$ cat src/rtl/stage_mem.sv
// -----------------------------------------------------------------------------
// stage_mem : memory-access stage of the 5-stage pipeline.
//
// Owns the EX/MEM register, issues load/store transfers on a req/ack bus with
// a bounded wait, steers store byte lanes, extracts/extends load data and
// drives the MEM/WB register. Also exports EX/MEM forwarding taps and the
// pipeline stall.
//
// Ports
//   clk, rst_n                 clock, asynchronous active-low reset
//   ex_*                       EX stage results (valid, ALU result/address,
//                              store data, rd, memory control, WB control)
//   mem_req/we/addr/wdata/wstrb  data bus request side
//   mem_rdata, mem_ack         data bus response side
//   stall_out                  freezes IF/ID/EX and the EX/MEM register
//   fw_data, fw_rd, fw_RegWrite  EX/MEM forwarding taps
//   wb_*                       MEM/WB register outputs
//   misalign_err, bus_err      single-cycle error pulses
// -----------------------------------------------------------------------------
module stage_mem #(
    parameter int DATA_W  = 32,
    parameter int REG_W   = 5,
    parameter int TIMEOUT = 16
) (
    input  logic              clk,
    input  logic              rst_n,
    input  logic              ex_valid,
    input  logic [DATA_W-1:0] ex_alu_result,
    input  logic [DATA_W-1:0] ex_store_data,
    input  logic [REG_W-1:0]  ex_rd,
    input  logic [4:0]        ex_mem_ctrl,
    input  logic [1:0]        ex_wb_ctrl,
    output logic              mem_req,
    output logic              mem_we,
    output logic [DATA_W-1:0] mem_addr,
    output logic [DATA_W-1:0] mem_wdata,
    output logic [3:0]        mem_wstrb,
    input  logic [DATA_W-1:0] mem_rdata,
    input  logic              mem_ack,
    output logic              stall_out,
    output logic [DATA_W-1:0] fw_data,
    output logic [REG_W-1:0]  fw_rd,
    output logic              fw_RegWrite,
    output logic              wb_valid,
    output logic [REG_W-1:0]  wb_rd,
    output logic              wb_RegWrite,
    output logic              wb_MemtoReg,
    output logic [DATA_W-1:0] wb_alu_data,
    output logic [DATA_W-1:0] wb_mem_data,
    output logic              misalign_err,
    output logic              bus_err
);

    localparam logic [0:0] S_IDLE   = 1'b0;
    localparam logic [0:0] S_ACCESS = 1'b1;
    localparam logic [7:0] TO_LAST  = 8'(TIMEOUT - 1);

    // funct3[1] selects word, else funct3[0] selects halfword, else byte;
    // funct3[2] selects zero extension for loads.
    function automatic logic [DATA_W-1:0] store_lanes(input logic [DATA_W-1:0] d,
                                                      input logic [2:0] f3);
        if (f3[1])      store_lanes = d;
        else if (f3[0]) store_lanes = {2{d[15:0]}};
        else            store_lanes = {4{d[7:0]}};
    endfunction

    function automatic logic [3:0] store_strb(input logic [1:0] a, input logic [2:0] f3);
        if (f3[1])      store_strb = 4'b1111;
        else if (f3[0]) store_strb = a[1] ? 4'b1100 : 4'b0011;
        else            store_strb = 4'b0001 << a;
    endfunction

    function automatic logic [DATA_W-1:0] load_extract(input logic [DATA_W-1:0] rd_data,
                                                       input logic [1:0] a,
                                                       input logic [2:0] f3);
        logic signed [7:0]  b;
        logic signed [15:0] h;
        b = rd_data[{a, 3'b000} +: 8];
        h = a[1] ? rd_data[31:16] : rd_data[15:0];
        if (f3[1])      load_extract = rd_data;
        else if (f3[0]) load_extract = f3[2] ? {16'b0, h} : {{16{h[15]}}, h};
        else            load_extract = f3[2] ? {24'b0, b} : {{24{b[7]}}, b};
    endfunction

    logic              vld_p0;
    logic [DATA_W-1:0] alu_p0;
    logic [DATA_W-1:0] sdata_p0;
    logic [REG_W-1:0]  rd_p0;
    logic [4:0]        mctrl_p0;
    logic [1:0]        wbctrl_p0;

    logic [0:0] state, state_nxt;
    logic [7:0] cnt;
    logic [7:0] cnt_cur;

    logic [2:0] f3;
    logic       is_load, is_store, mem_op, misaligned, go, timeout, retire;

    // ---- EX/MEM boundary ----
    always_ff @(posedge clk or negedge rst_n) begin
        if (!rst_n) begin
            vld_p0    <= 1'b0;
            alu_p0    <= '0;
            sdata_p0  <= '0;
            rd_p0     <= '0;
            mctrl_p0  <= '0;
            wbctrl_p0 <= '0;
        end else if (!stall_out) begin
            vld_p0    <= ex_valid;
            alu_p0    <= ex_alu_result;
            sdata_p0  <= ex_store_data;
            rd_p0     <= ex_rd;
            mctrl_p0  <= ex_mem_ctrl;
            wbctrl_p0 <= ex_wb_ctrl;
        end
    end

    assign f3         = mctrl_p0[4:2];
    assign is_load    = mctrl_p0[0];
    assign is_store   = mctrl_p0[1];
    assign mem_op     = vld_p0 & (is_load | is_store);
    assign misaligned = f3[1] ? (|alu_p0[1:0]) : (f3[0] & alu_p0[0]);
    // The request is combinational from the held instruction, so a memory op
    // is on the bus in its very first MEM cycle (IDLE enters ACCESS at once).
    assign go         = mem_op & ~misaligned;
    assign cnt_cur    = (state == S_ACCESS) ? cnt : 8'd0;
    assign timeout    = go & ~mem_ack & (cnt_cur == TO_LAST);
    // The timeout cycle releases the stall so the aborted op drains as a bubble.
    assign stall_out  = go & ~mem_ack & ~timeout;
    assign retire     = vld_p0 & ~(mem_op & misaligned) & ~timeout;

    assign mem_req      = go;
    assign mem_we       = go & is_store;
    assign mem_addr     = go ? {alu_p0[DATA_W-1:2], 2'b00} : '0;
    assign mem_wdata    = (go & is_store) ? store_lanes(sdata_p0, f3) : '0;
    assign mem_wstrb    = (go & is_store) ? store_strb(alu_p0[1:0], f3) : 4'b0000;
    assign misalign_err = mem_op & misaligned;
    assign bus_err      = timeout;

    assign fw_data     = alu_p0;
    assign fw_rd       = rd_p0;
    assign fw_RegWrite = wbctrl_p0[0] & vld_p0;

    always_comb begin
        state_nxt = state;
        case (state)
            S_IDLE:   if (stall_out)  state_nxt = S_ACCESS;
            S_ACCESS: if (!stall_out) state_nxt = S_IDLE;
            default:  state_nxt = S_IDLE;
        endcase
    end

    always_ff @(posedge clk or negedge rst_n) begin
        if (!rst_n) begin
            state <= S_IDLE;
            cnt   <= 8'd0;
        end else begin
            state <= state_nxt;
            cnt   <= stall_out ? cnt_cur + 8'd1 : 8'd0;
        end
    end

    // ---- MEM/WB boundary ----
    always_ff @(posedge clk or negedge rst_n) begin
        if (!rst_n) begin
            wb_valid    <= 1'b0;
            wb_rd       <= '0;
            wb_RegWrite <= 1'b0;
            wb_MemtoReg <= 1'b0;
            wb_alu_data <= '0;
            wb_mem_data <= '0;
        end else if (stall_out) begin
            wb_valid    <= 1'b0;
            wb_RegWrite <= 1'b0;
        end else begin
            wb_valid    <= retire;
            wb_RegWrite <= retire & wbctrl_p0[0];
            wb_MemtoReg <= wbctrl_p0[1];
            wb_rd       <= rd_p0;
            wb_alu_data <= alu_p0;
            if (go & is_load & mem_ack)
                wb_mem_data <= load_extract(mem_rdata, alu_p0[1:0], f3);
        end
    end

endmodule

$ cat config.mk
export PLATFORM = ihp-sg13g2
export DESIGN_NAME = stage_mem
export DESIGN_NICKNAME = d
export VERILOG_FILES = /design/src/rtl/stage_mem.sv
export SDC_FILE = /design/constraint.sdc
export NUM_CORES = 1
export LEC_CHECK = 0
export ABC_AREA = 1
export BUFFER_PORTS_ARGS = -buffer_cell sg13g2_buf_2
export CAP_MARGIN = 20
export CORE_ASPECT_RATIO = 0.6
export CORE_MARGIN = 24
export CORE_UTILIZATION = 52
export CTS_BUF_LIST = sg13g2_buf_4 sg13g2_buf_8
export CTS_CLUSTER_SIZE = 8
export DETAILED_ROUTE_END_ITERATION = 8
export GPL_ROUTABILITY_DRIVEN = 0
export PLACE_DENSITY = 0.87
export SETUP_SLACK_MARGIN = 0.15
export SYNTH_ARGS = -nofsm -noshare
export SYNTH_HDL_FRONTEND = slang
export SYNTH_SLANG_ARGS = --single-unit
$ cat constraint.sdc
create_clock -name clk -period 1.4 [get_ports clk]
set_input_delay 0.28 -clock clk [delete_from_list [all_inputs] [get_ports clk]]
set_output_delay 0.28 -clock clk [all_outputs]
set_load 0.01 [all_outputs]
==> flow_summary.toml <==
[clock_tree]
clock_tree.buffer_depth = 3
clock-sinks = 158
clock-root-buffer = "sg13g2_buf_8"
clkTransAtPathRegs_ps = 30
cts_tree = "built"
h-tree-depth = 5
clk-insertion-delay-late_ps = 310
numCtsBuffers = 49

[detailed_routing]
drt-initial-drc-count = 1094
route.final.wire_length_um = 55060
remaining_drc_errors = 0
wl_metal4_um = 7100
dr.pass1.iters = 5
route.vias.total = 9381
metal2_length_um = 26860
wire_per_inst_um = 39.59
wl_metal3_um = 20860
post_drt_via_cell_ratio = 6.744
antenna_left = 0

[layout]
filler_cell_count = 620
fin_area_um2 = 22200
final_core_utilization_pct = 87.50
insertedDiodeCount = 0
nets = 1501
drive_gt1_share_pct = 49.68
area_growth_synth_to_finish_pct = 61.34

[flow_run]
max_cap_violations = 0

[min_path]
min_path_type = "input pin to flip-flop"
hold-path-cell-count = 3
hold_path_startpoint = "ex_store_data[18]"

[critical_path]
crit_start_category = "flip-flop"
cp_max_fo = 6
startpoint = "fw_data[0]"
regToRegStartpoint = "fw_data[0]"
timing.critical_path.arrival_ps = 1930
worstPathRequired_ps = 1560
timing_worst_setup_path_type = "flip-flop to flip-flop"
timing.reg2reg.worst_path_depth = 17
category_of_the_worst_setup_path_capture_point = "flip-flop"

[sta]
drv_fanout = 1
worst_hold_slack_ps = 135.5
setup_repair_after_global_routing_missed_its_margin = "yes"
worst_slack_ps = -365.7
post-route-min-period_ps = 1766
worst_slew_pin_slew_ps = 284.6
finalSetupViolCount = 226
max_slew_margin_pct = 88.65
final-hold-violation-count = 0
timing.setup.tns_ps = -42300
slew_violations = 0
clock_skew_ps = 17.09
timing.fmax_mhz = 566.3
period_share_pct = 126.1

[yosys]
yosys_warnings = 1
synth.most_common_cell = "sg13g2_nand2_1"
avgSynthCellArea_um2 = 15.39
synth_cell_types = 25
yosys_register_bits = 158
syn_std_cell_area_um2 = 13760
synth_commonest_cells = "sg13g2_nand2_1, sg13g2_dfrbpq_1, sg13g2_nor2_1, sg13g2_a21oi_1, sg13g2_o21ai_1"
synth_top_area_share_pct = 56.25
synth_seq_area_share_pct = 56.25
most_used_flip_flop_cell_after_synthesis = "sg13g2_dfrbpq_1"
yosysTopAreaCell = "sg13g2_dfrbpq_1"
syn-instance-count = 894
synth_top_cells_by_area = "sg13g2_dfrbpq_1, sg13g2_nand2_1, sg13g2_a21oi_1"

[global_route]
grt_first_pass_wirelength_um = 69700
antenna_violations_before_repair = 0
vias_in_the_first_global_route = 8636
gr-usage-all-layers_pct = 13.74
largest_net_degree_at_the_start_of_global_routing = 17
globalRouteOverflowTotal = 0

[die]
initial_core_util_pct = 54.23
std_cell_rows = 32
floorplan.tapcells = 0
design.portCount = 295
die-height_um = 174.0
die_x_um = 258.0
floorplan.die_area_um2 = 44900
core_um2 = 25370

[placement]
portBuffers = 292
dp.final_hpwl_um = 30950
placement.cell_area_um2 = 17090

[power_and_ir_drop]
leakage_nw = 492.6
power-per-cell-area_nw_per_um2 = 666.5
max-vdd-ir-drop_v = 0.01767

[outcome]
violations = "fanout limit, setup timing"
run_status = "finished with violations"
-- through the flow --
stage,setup WS (ps),cells,total power [mW]
finish,-365.7,1391,14.80
global route,-439.5,1391,15.23
CTS,-174.5,1369,14.08
detailed placement,-21.10,1271,9.553
global placement,34.21,1271,9.486
floorplan,153.4,895,8.300
-- worst max-delay path: stages, from the launching register on --
cell             delay, ps
sg13g2_dfrbpq_2        200
sg13g2_inv_4            30
sg13g2_nand2_2          40
sg13g2_a22oi_1         170
sg13g2_buf_1           130
sg13g2_buf_1            70
sg13g2_buf_1            60
sg13g2_buf_1            60
sg13g2_buf_1            60
sg13g2_buf_1            80
sg13g2_buf_2           100
sg13g2_nand4_1         170
sg13g2_inv_1            90
sg13g2_buf_2            90
sg13g2_buf_8            90
sg13g2_buf_8            80
sg13g2_nor2_2           30
sg13g2_a21oi_1          90
-- final timing paths --
check | to | slack, ps
worst max register to register | wb_mem_data[17] | -370
max in group asynchronous | fw_data[2] | 610
min in group asynchronous | sdata_p0[23] | 280
worst min register to register | wb_mem_data[21] | 300
worst max-delay path | wb_mem_data[17] | -370
worst min-delay path | sdata_p0[18] | 140
-- logic make-up (layout without fill, tap and decap cells) --
group	Yosys count	in the layout	share of synthesized area [%]
compound gates	213	213	14.16
xor+xnor	1	1	0.1055
buf+inv	149	645	8.624
flops	158	158	56.25
other cells	1	2	0.05274
simple gates	372	372	20.81
-- power by group --
group | internal [mW] | switching (mW)
clock | 2.57 | 1.53
combinational | 1.55 | 1.69
sequential | 7.05 | 0.392
total | 11.2 | 3.62
-- state kept, by name, indices dropped and copies added (netlist names), 2 cells and up --
register and count:
mctrl_p0 5, wbctrl_p0 2, wb_mem_data 32, wb_rd 5, fw_data 32, sdata_p0 32, cnt 8, wb_alu_data 32
fw_rd 5
-- final cells by class --
cell class              count  area [um^2]  area share, %
flip-flops and latches    158         7751          34.91
repair buffers            500         6995          31.51
multi-input cells         586         5726          25.79
clock buffers              49         1156          5.206
inverters                  92        537.1          2.419
clock inverters             4        21.77        0.09807
tie cells                   2        14.52        0.06538
-- per-layer routing --
metal,GRT usage (%),share of wire [%],vias to the layer above
Metal5,0,0.44,-
Metal2,35.73,49,4487
Metal3,19.67,38,886
Metal1,-,-,3972
Metal4,1.338,13,36
-- layout by cell type, fill, tap and decap left out, types with 2 or more instances in the layout --
cell type	count
sg13g2_a21oi_1	42
sg13g2_buf_2	307
sg13g2_dfrbpq_2	6
sg13g2_nor2_1	36
sg13g2_nand2_2	37
sg13g2_buf_8	89
sg13g2_inv_4	4
sg13g2_nor2b_2	9
sg13g2_nor3_2	8
sg13g2_nand2_1	144
sg13g2_nand3_1	4
sg13g2_buf_4	3
sg13g2_a22oi_1	9
sg13g2_inv_1	90
sg13g2_buf_16	56
sg13g2_buf_1	94
sg13g2_dfrbpq_1	152
sg13g2_a21oi_2	68
sg13g2_nor2_2	102
sg13g2_o21ai_1	94
sg13g2_tielo	2
sg13g2_nor2b_1	27
sg13g2_and2_1	2
-- timing repair --
item / CTS / global route
setup buffers: 45 / 22
setup endpoints to repair: 184 / 228
resized for setup: 275 / 177
hold endpoints to repair: 0 / 0
pin swaps: 32 / 40
hold buffers: 0 / 0
No activity file was read; power rests on OpenSTA's default activity.
